[config.mk]
export PLATFORM = asap7
export DESIGN_NAME = multibyte_add_seq
export DESIGN_NICKNAME = d
export VERILOG_FILES = /design/src/rtl/never8_pkg.sv /design/src/rtl/eight_bit_adder.sv /design/src/rtl/multibyte_add_seq.sv
export SDC_FILE = /design/constraint.sdc
export NUM_CORES = 1
export LEC_CHECK = 0
export BUFFER_PORTS_ARGS = -buffer_cell BUFx4_ASAP7_75t_R
export CAP_MARGIN = 20
export CORE_MARGIN = 1
export CORE_UTILIZATION = 62
export CORNER = TC
export DETAILED_ROUTE_END_ITERATION = 6
export HOLD_SLACK_MARGIN = 15.0
export PLACE_DENSITY = 0.87
export SLEW_MARGIN = 25
export SYNTH_ARGS = -nofsm -noshare
export SYNTH_HDL_FRONTEND = slang
export SYNTH_HIERARCHICAL = 1
export SYNTH_MINIMUM_KEEP_SIZE = 0
export SYNTH_SLANG_ARGS = --single-unit
[constraint.sdc]
# times in ps, capacitances in fF
create_clock -name clk -period 1460 [get_ports clk]
set_input_delay 219 -clock clk [delete_from_list [all_inputs] [get_ports clk]]
set_output_delay 219 -clock clk [all_outputs]
set_load 1 [all_outputs]
[src/rtl/never8_pkg.sv]
// Shared definitions for the Never8 multi-byte arithmetic sequencer.
package never8_pkg;

    localparam int BYTE_W = 8;

    typedef enum logic [1:0] {
        IDLE = 2'd0,
        RUN  = 2'd1,
        DONE = 2'd2
    } seq_state_t;

endpackage

[src/rtl/eight_bit_adder.sv]
// Combinational 8-bit adder with carry-in and carry-out.
module eight_bit_adder
    import never8_pkg::*;
(
    input  logic [BYTE_W-1:0] a,
    input  logic [BYTE_W-1:0] b,
    input  logic              cin,
    output logic [BYTE_W-1:0] s,
    output logic              cout
);

    // 9-bit sum keeps the carry out of bit 7.
    assign {cout, s} = {1'b0, a} + {1'b0, b} + {{BYTE_W{1'b0}}, cin};

endmodule

[src/rtl/multibyte_add_seq.sv]
// Byte-serial wide adder: feeds eight_bit_adder one byte per clock, LSB
// first, chaining the carry. Optional macro SUBTRACT_EN adds a 'sub' port
// selecting A - B - borrow_in.
//
// state | meaning
// IDLE  | waiting for start; results hold
// RUN   | one operand byte added per clock
// DONE  | single-cycle result-valid (done) state
module multibyte_add_seq
    import never8_pkg::*;
#(
    parameter int NBYTES = 4
) (
    input  logic                     clk,
    input  logic                     rst_n,
    input  logic                     start,
    input  logic [BYTE_W*NBYTES-1:0] op_a,
    input  logic [BYTE_W*NBYTES-1:0] op_b,
    input  logic                     cin,
`ifdef SUBTRACT_EN
    input  logic                     sub,
`endif
    output logic                     busy,
    output logic                     done,
    output logic [BYTE_W*NBYTES-1:0] sum,
    output logic                     cout,
    output logic                     zero
);

    localparam int IDX_W = (NBYTES > 1) ? $clog2(NBYTES) : 1;
    localparam logic [IDX_W-1:0] LAST_IDX = IDX_W'(NBYTES - 1);

    seq_state_t               state_q, state_d;
    logic [IDX_W-1:0]         idx_q;
    logic                     carry_q;
    logic [BYTE_W*NBYTES-1:0] a_q, b_q, sum_q, sum_next;
    logic                     cout_q, zero_q;
    logic [BYTE_W-1:0]        a_byte, b_byte, s_byte;
    logic                     add_cout, final_cout, carry_init;
`ifdef SUBTRACT_EN
    logic                     sub_q;
`endif

    eight_bit_adder u_adder (
        .a    (a_byte),
        .b    (b_byte),
        .cin  (carry_q),
        .s    (s_byte),
        .cout (add_cout)
    );

    // Select the current byte pair and build the sum with that byte replaced.
    always_comb begin
        a_byte   = a_q[int'(idx_q)*BYTE_W +: BYTE_W];
        b_byte   = b_q[int'(idx_q)*BYTE_W +: BYTE_W];
`ifdef SUBTRACT_EN
        // Subtraction as A + ~B + ~borrow_in; borrow-out is the inverted carry.
        if (sub_q) begin
            b_byte = ~b_byte;
        end
        final_cout = sub_q ? ~add_cout : add_cout;
        carry_init = sub ? ~cin : cin;
`else
        final_cout = add_cout;
        carry_init = cin;
`endif
        sum_next = sum_q;
        sum_next[int'(idx_q)*BYTE_W +: BYTE_W] = s_byte;
    end

    // State register.
    always_ff @(posedge clk or negedge rst_n) begin
        if (!rst_n) begin
            state_q <= IDLE;
        end else begin
            state_q <= state_d;
        end
    end

    // Next-state logic.
    always_comb begin
        state_d = state_q;
        case (state_q)
            IDLE:    if (start) state_d = RUN;
            RUN:     if (idx_q == LAST_IDX) state_d = DONE;
            DONE:    state_d = IDLE;
            default: state_d = IDLE;
        endcase
    end

    // Operand latch, byte walk and result registers.
    always_ff @(posedge clk or negedge rst_n) begin
        if (!rst_n) begin
            idx_q   <= '0;
            carry_q <= 1'b0;
            a_q     <= '0;
            b_q     <= '0;
            sum_q   <= '0;
            cout_q  <= 1'b0;
            zero_q  <= 1'b0;
`ifdef SUBTRACT_EN
            sub_q   <= 1'b0;
`endif
        end else begin
            case (state_q)
                IDLE: begin
                    if (start) begin
                        a_q     <= op_a;
                        b_q     <= op_b;
                        carry_q <= carry_init;
                        idx_q   <= '0;
`ifdef SUBTRACT_EN
                        sub_q   <= sub;
`endif
                    end
                end
                RUN: begin
                    sum_q   <= sum_next;
                    carry_q <= add_cout;
                    idx_q   <= idx_q + 1'b1;
                    if (idx_q == LAST_IDX) begin
                        cout_q <= final_cout;
                        zero_q <= (sum_next == '0);
                    end
                end
                default: ;
            endcase
        end
    end

    assign busy = (state_q != IDLE);
    assign done = (state_q == DONE);
    assign sum  = sum_q;
    assign cout = cout_q;
    assign zero = zero_q;

endmodule

==> results of run 1 <==
[sequential cells by signal (all words and copies together) (netlist names)]
signal / flops
a_q: 32
b_q: 32
sum: 32
idx_q: 2
state_q: 2
carry_q: 1
cout: 1
zero: 1
[how the worst max path moves through the flow]
| stage | from | to | slack, ps | cells after the start |
|---|---|---|---|---|
| 2_1_floorplan | idx_q[1] | zero | 897 | 20 |
| 3_3_place_gp | idx_q[1] | zero | 806 | 16 |
| 3_5_place_dp | idx_q[0] | zero | 792 | 17 |
| 4_1_cts | idx_q[0] | zero | 788 | 17 |
| 5_1_grt | idx_q[0] | zero | 759 | 17 |
| 6_report | idx_q[0] | zero | 783 | 17 |
[critical path, delay by kind of cell, from the launching register on]
kind	cells	cell delay, ps
XOR/XNOR	1	45
buffers and inverters	3	118
AND/OR/NAND/NOR	2	53
AO/OA/AOI/OAI	7	179
adder cells (fa/ha/maj)	4	129
flip-flops	1	143
[kinds of logic (layout without fill, tap and decap cells)]
| logic type | count (synthesis) | after routing | synth area share, % |
|---|---|---|---|
| xor+xnor | 11 | 11 | 2.125 |
| flops | 103 | 103 | 47.04 |
| fa+ha+maj | 9 | 9 | 1.616 |
| compound gates | 197 | 197 | 23.31 |
| buf+inv | 104 | 191 | 8.045 |
| simple gates | 163 | 163 | 17.81 |
| other cells | 1 | 103 | 0.05270 |
[cells in the final DEF, fill, tap and decap left out, types with 2 or more instances in the layout]
cell	count
OR2x2	18
AND4x1	2
INVx1	63
AND2x2	12
AOI21x1	2
BUFx8	2
TIEHIx1	103
NOR2x1	90
OAI21x1	16
OA211x2	24
AOI211x1	2
FAx1	2
BUFx4	112
MAJx2	6
DFFASRHQNx1	103
AO21x1	126
OR2x4	2
XNOR2x2	2
AND2x4	2
OA21x2	18
XOR2x2	9
INVx3	5
AND3x1	12
BUFx24	4
NAND2x1	19
OR3x1	2
AO32x1	5
[routing by layer]
metal	share of wire, %	vias to the layer above
M1	-	2195
M2	32	3167
M3	51	458
M4	11	86
M5	5.0	0
M6	0	0
M7	0	-
[layout make-up]
| type | instances | area (µm²) |
|---|---|---|
| Sequential cell | 103 | 39.05 |
| Multi-Input combinational cell | 380 | 37.24 |
| Fill cell | 651 | 29.92 |
| Timing Repair Buffer | 109 | 12.50 |
| Tie cell | 103 | 4.505 |
| Inverter | 66 | 2.989 |
| Tap cell | 84 | 2.449 |
| Clock buffer | 12 | 1.473 |
| Clock inverter | 4 | 0.3208 |
[metrics by stage]
step | hold WS (ps) | instance area, µm²
after floorplan | 55.11 | 87.47
after global placement | 57.35 | 96.97
after detailed placement | 59.32 | 96.97
after CTS | 58.63 | 98.76
after global routing | 60.77 | 100.5
final | 58.99 | 100.5
==> qor.yml, run 1 <==
clocking:
  tritoncts: "done"
  clock-sinks: 103
  path_clk_slew_ps: 30
  htreeDepth: 3
  cts_root_buffer: "BUFx4"
  cts_setup_buffers: 0
  clock_latency_ps: 68
  cts_buffers: 9
  cts.path.max_buffers: 2
  holdBufCountCts: 0
  postCtsResizedCells: 0
worst_hold_path:
  min_path_cells: 1
  holdPathEnd: "carry_q"
  hold_start: "carry_q"
  hold_path_class: "reg2reg"
route:
  drtAntennaViolNets: 0
  drt_iter0_drc: 225
  wl_m3_um: 846
  dr.pass1.iters: 4
  wl_per_cell_um: 1.912
  vias: 5906
  drt-m2-wl_um: 529
  viasPerCell: 6.859
  drc: 0
  finalWirelength_um: 1646
  wl_m4_um: 189
global_routing:
  grt-ovfl-total: 0
  use_m3_pct: 22.77
  busiest_layer: "M2"
  grt.total_usage_pct: 11.15
  grt_pass1_vias: 5468
  grt_max_degree: 130
  grt_pass1_wl_um: 2624
  grtUsagem4_pct: 2.966
  use_m2_pct: 24.86
placement:
  dp_worst_setup_slack_ps: 791.9
  dp_hpwl_um: 1214
  routabilityCongestion: 0.5637
  io_buffer_count: 103
  placed_cells: 841
setup_path:
  worstSetupStartpointType: "flip-flop"
  cp.arrival_ps: 742
  cp_slowest_cell: "DFFASRHQNx1"
  required_ps: 1525
  rrSetupSlack_ps: 783
  worstPathCellList: "BUFx3 > OR2x2 > OAI21x1 > AO21x1 > FAx1 > INVx3 > FAx1 > INVx1 > MAJx2 > MAJx2 > AO21x1 > XOR2x2 > NOR2x1 > OA211x2 > AO21x1 > OA211x2 > AO31x2"
  cpMostUsedCell: "AO21x1"
  path_class: "reg2reg"
  r2r_start: "idx_q[0]"
  endpoint_kind: "flip-flop"
  cp_slowest_stage_delay_ps: 143
  r2r_end: "zero"
  critPathMaxFanout: 40
  r2r_cells: 17
final_layout:
  area_growth_pct: 21.10
  fin_nets: 842
  layout.cells.non_filler: 861
  drive_above_1_share_pct: 29.21
  antenna_cells: 0
  post-route-util_pct: 77.06
floorplan:
  dieArea_um2: 184.1
  core_um2: 130.4
  start_util_pct: 63.64
  rows: 42
  io-pin-count: 104
  die_y_um: 13.57
  die_x_um: 13.57
logic_synthesis:
  synth_top_area_share_pct: 47.04
  yosysMostFrequentCell: "AO21x1"
  yosysTopAreaCell: "DFFASRHQNx1"
  async_flop_share_pct: 100.0
  seq_area_frac_synth_pct: 47.04
  synth_area_leaders: "DFFASRHQNx1, AO21x1, NOR2x1"
  synth_common_cells: "AO21x1, DFFASRHQNx1, NOR2x1"
  netlist_area_um2: 83.00
  ys_types: 39
  ys_ff_latch: 103
  ys_warn_count: 33
  netlist_instances: 588
  syn_area_per_cell_um2: 0.1412
  synthFlopType: "DFFASRHQNx1"
sta:
  slew_headroom_pct: 32.95
  maxSlewViolCount: 0
  finalCritPeriodShare_pct: 46.35
  setup_viol: 0
  fin_skew_ps: 5.374
  fmax_ghz: 1.478
  rsz0062_at_grt: "no"
  hold_viol_final: 0
  setup_tns_ps: 0
  worst_slack_ps: 783.3
  worst_slew_pin_slew_ps: 214.6
  fin_crit_ps: 676.7
job:
  max_cap_viol_count: 0
status:
  status: "completed"
Power of run 1 is not shown: default switching activity piles up to over one toggle a cycle in this logic, so the estimate is an artifact.
==> inputs of run 2 (changes only) <==
Settings changed: CORE_UTILIZATION 62 to 58, PLACE_DENSITY 0.87 to 0.83.
Clock period 1460 ps to 650 ps, I/O delays scaled along.
==> run 2 against run 1 <==
Wire length increased by 1.4%. First-iteration DRC count decreased by 2.2%. Sequential share of layout area grew 0.16 points. Non-clock buffer count increased by 4. Critical path depth decreased by 2. Final cell count increased by 0.81%. Utilization fell by 6.5 points.
==> qor.yml, run 2 (same netlist as run 1, synthesis figures left out) <==
setup_path:
  crit_cells: 15
  endpoint_kind: "flip-flop"
  path_class: "reg2reg"
  rrSetupSlack_ps: 96
  cp_slowest_cell: "DFFASRHQNx1"
  required_ps: 713
  crit_end: "zero"
  critPathMaxFanout: 24
  critical_path.startpoint: "idx_q[0]"
  r2r_end: "zero"
  crit_family: "compound AO/OA/AOI/OAI gates"
  cp.arrival_ps: 618
  cp_slowest_stage_delay_ps: 103
  crit_buf_inv: 2
  worstSetupStartpointType: "flip-flop"
  worstPathCellList: "BUFx3 > NAND2x1 > OA211x2 > AO21x1 > FAx1 > INVx1 > MAJx2 > MAJx2 > AO21x1 > XOR2x2 > NOR2x1 > OA211x2 > AO21x1 > OA211x2 > AO31x2"
  r2r_cells: 15
  r2r_start: "idx_q[0]"
clocking:
  cts_buffers: 9
  cts_setup_buffers: 0
  clock-sinks: 103
  clock_latency_ps: 67
  postCtsResizedCells: 0
  cts.path.max_buffers: 2
  cts_root_buffer: "BUFx4"
  path_clk_slew_ps: 27
  holdBufCountCts: 0
  htreeDepth: 3
  tritoncts: "done"
placement:
  dpl_cell_area_um2: 97.61
  dp_hpwl_um: 1267
  routabilityCongestion: 0.5720
  io_buffer_count: 103
floorplan:
  die_y_um: 13.96
  rows: 44
  die_x_um: 13.96
  io-pin-count: 104
  core_um2: 141.8
  dieArea_um2: 194.9
  start_util_pct: 58.55
final_layout:
  final_cell_mix: "AO21x1, BUFx4, DFFASRHQNx1, TIEHIx1, NOR2x1"
  stdcell_area_um2: 100.1
  layout_commonest_cell: "AO21x1"
  drive_above_1_share_pct: 29.49
  fin_nets: 846
  area_growth_pct: 20.60
  antenna_cells: 0
global_routing:
  grt_pass1_vias: 5604
  grt.total_usage_pct: 10.73
  grt_max_degree: 130
  grt_pass1_wl_um: 2696
  grt-ovfl-total: 0
route:
  wl_per_cell_um: 1.923
  drtAntennaViolNets: 0
  drc: 0
  vias: 5883
  dr.pass1.iters: 4
  drt_iter0_drc: 220
  viasPerCell: 6.778
  finalWirelength_um: 1669
sta:
  setup_viol: 0
  fin_crit_ps: 554.5
  fmax_ghz: 1.804
  slew_headroom_pct: 43.66
  fin_skew_ps: 4.059
  finalCritPeriodShare_pct: 85.30
  maxSlewViolCount: 0
  worst_slew_pin_slew_ps: 180.3
  setup_tns_ps: 0
  hold_viol_final: 0
  rsz0062_at_grt: "no"
job:
  max_cap_viol_count: 0
worst_hold_path:
  hold_path_class: "in2async"
status:
  status: "completed"
## run 2: metal layers
| metal | track usage (%) | wire length [µm] |
|---|---|---|
| M7 | 0 | 0 |
| M6 | 0 | 0 |
| M5 | 4.095 | 76 |
| M4 | 2.982 | 187 |
| M3 | 22.07 | 847 |
| M2 | 23.37 | 557 |
## run 2: how the worst min path moves through the flow
stage                       start  endpoint  slack, ps  cells past startpoint
final                       rst_n   b_q[10]         41                      1
after global routing        rst_n   b_q[10]         43                      1
after CTS                   rst_n   b_q[10]         48                      1
after detailed placement  carry_q   carry_q         59                      1
after global placement    carry_q   carry_q         57                      1
after floorplan           carry_q   carry_q         55                      1
## run 2: area by class of cell
cell class | count | area [µm²]
clock inverters | 2 | 0.1750
flip-flops and latches | 103 | 39.05
clock buffers | 13 | 1.443
fillers | 758 | 41.67
inverters | 66 | 2.989
repair buffers | 113 | 12.15
well taps | 88 | 2.566
tie cells | 103 | 4.505
multi-input cells | 380 | 37.24
## run 2: through the flow
| stage | setup slack (ps) | hold slack (ps) | util (%) | cells |
|---|---|---|---|---|
| 2_1_floorplan | 86.70 | 55.11 | - | 690 |
| 3_3_place_gp | 109.0 | 57.20 | 68.85 | 851 |
| 3_5_place_dp | 100.7 | 59.38 | 68.85 | 851 |
| 4_1_cts | 95.48 | 47.52 | 69.99 | 866 |
| 5_1_grt | 79.45 | 43.43 | 70.61 | 868 |
| 6_report | 95.55 | 40.89 | 70.61 | 868 |
Power of run 2 is left out for the same reason.
==> inputs of run 3 (changes only) <==
Settings changed: CORE_UTILIZATION 58 to 35, PLACE_DENSITY 0.83 to not set.
==> run 3 against run 2 <==
Final cell count grew 2.5%. Hold slack gained 7.6 ps. Non-clock buffer count shrank 3.
==> qor.yml, run 3 (same netlist as run 1, synthesis figures left out) <==
route:
  viasPerCell: 6.525
  highest-signal-layer: "M5"
  finalWirelength_um: 1818
  dr.pass1.iters: 4
  wl_m3_um: 899
  vias: 5807
  drc: 0
  drt-m2-wl_um: 706
  drtAntennaViolNets: 0
  wl_per_cell_um: 2.043
  wl_m4_um: 141
  drt_iter0_drc: 117
final_layout:
  area_growth_pct: 20.85
  antenna_cells: 0
  ff_latch_area_um2: 39.05
  fillerInstances: 1178
  final_cell_mix: "AO21x1, BUFx4, DFFASRHQNx1, TIEHIx1, NOR2x1"
  drive_above_1_share_pct: 29.31
  layout_commonest_cell: "AO21x1"
  fin_nets: 843
  multi_input_area_um2: 37.24
global_routing:
  grt-ovfl-total: 0
  grt.total_usage_pct: 7.332
  grt_max_degree: 70
  grt_pass1_vias: 5491
  grt_pass1_wl_um: 2842
floorplan:
  rows: 56
  die_x_um: 17.40
  die_y_um: 17.40
  core_um2: 231.9
  io-pin-count: 104
  start_util_pct: 35.80
  dieArea_um2: 302.7
setup_path:
  r2r_end: "zero"
  cp.arrival_ps: 659
  critPathMaxFanout: 52
  r2r_start: "idx_q[0]"
  endpoint_kind: "flip-flop"
  critical_path.startpoint: "idx_q[0]"
  r2r_cells: 17
  path_class: "reg2reg"
  required_ps: 716
  worstSetupStartpointType: "flip-flop"
  crit_end: "zero"
  rrSetupSlack_ps: 56
clocking:
  path_clk_slew_ps: 32
  cts_setup_buffers: 0
  postCtsResizedCells: 0
  htreeDepth: 3
  clock-sinks: 103
  cts_buffers: 9
  cts.path.max_buffers: 2
  cts_root_buffer: "BUFx4"
  holdBufCountCts: 0
  clock_latency_ps: 69
  tritoncts: "done"
sta:
  worst_slew_pin_slew_ps: 193.7
  fin_crit_ps: 593.7
  finalCritPeriodShare_pct: 91.34
  maxSlewViolCount: 0
  setup_viol: 0
  rsz0062_at_grt: "no"
  hold_viol_final: 0
  fin_skew_ps: 6.702
  setup_tns_ps: 0
  slew_headroom_pct: 39.48
  fmax_ghz: 1.684
placement:
  routabilityCongestion: 0.5920
  dp_hpwl_um: 1380
  io_buffer_count: 103
job:
  max_cap_viol_count: 0
worst_hold_path:
  hold_path_class: "in2async"
status:
  status: "completed"
## run 3: cell count changes in the layout (fill, tap and decap cells not counted)
cell / change
INVx3: +1
CKINVDCx5p33: +2
INVx5: +1
BUFx24: -2
BUFx3: -2
BUFx8: -1
INVx4: -1
## run 3: per-stage QoR
| step | instance area, µm² | util [%] | hold WS (ps) | worst slack (ps) | std cells |
|---|---|---|---|---|---|
| after global placement | 98.34 | 42.41 | 57.35 | 87.21 | 874 |
| final | 100.3 | 43.26 | 48.45 | 56.26 | 890 |
| after global routing | 100.3 | 43.26 | 45.38 | 40.86 | 890 |
| after detailed placement | 98.34 | 42.41 | 58.10 | 85.93 | 874 |
| after CTS | 100.3 | 43.26 | 48.62 | 78.72 | 890 |
| after floorplan | 87.47 | - | 55.11 | 86.70 | 690 |
## run 3: routing by layer
metal	vias up	GRT usage [%]
M1	2198	-
M2	3188	16.87
M3	356	14.58
M4	65	2.063
M5	0	2.416
M6	0	0
M7	-	0
## run 3: worst min path at each step
| stage | slack [ps] | endpoint | from |
|---|---|---|---|
| 5_1_grt | 45 | b_q[31] | op_b[31] |
| 3_3_place_gp | 57 | carry_q | carry_q |
| 2_1_floorplan | 55 | carry_q | carry_q |
| 6_report | 48 | sum[8] | rst_n |
| 3_5_place_dp | 58 | carry_q | carry_q |
| 4_1_cts | 49 | b_q[31] | op_b[31] |
## run 3: critical path, stage by stage, from the launching register on
cell and delay, ps:
DFFASRHQNx1 70, BUFx6f 38, INVx4 55, OAI21x1 17, AO21x1 28, FAx1 35, INVx3 15, FAx1 30
INVx1 16, MAJx2 30, MAJx2 31, AO21x1 24, XOR2x2 45, NOR2x1 13, OA211x2 32, AO21x1 23
OA211x2 38, AO31x2 19
## run 3: cell type report
type	instances	share of cell area, %
inverter	66	2.980
tie	103	4.491
multi-input combinational	380	37.12
timing repair buffer	110	11.26
clock buffer	11	1.061
tap	112	3.256
sequential	103	38.92
clock inverter	5	0.9012
Power of run 3 is left out for the same reason.
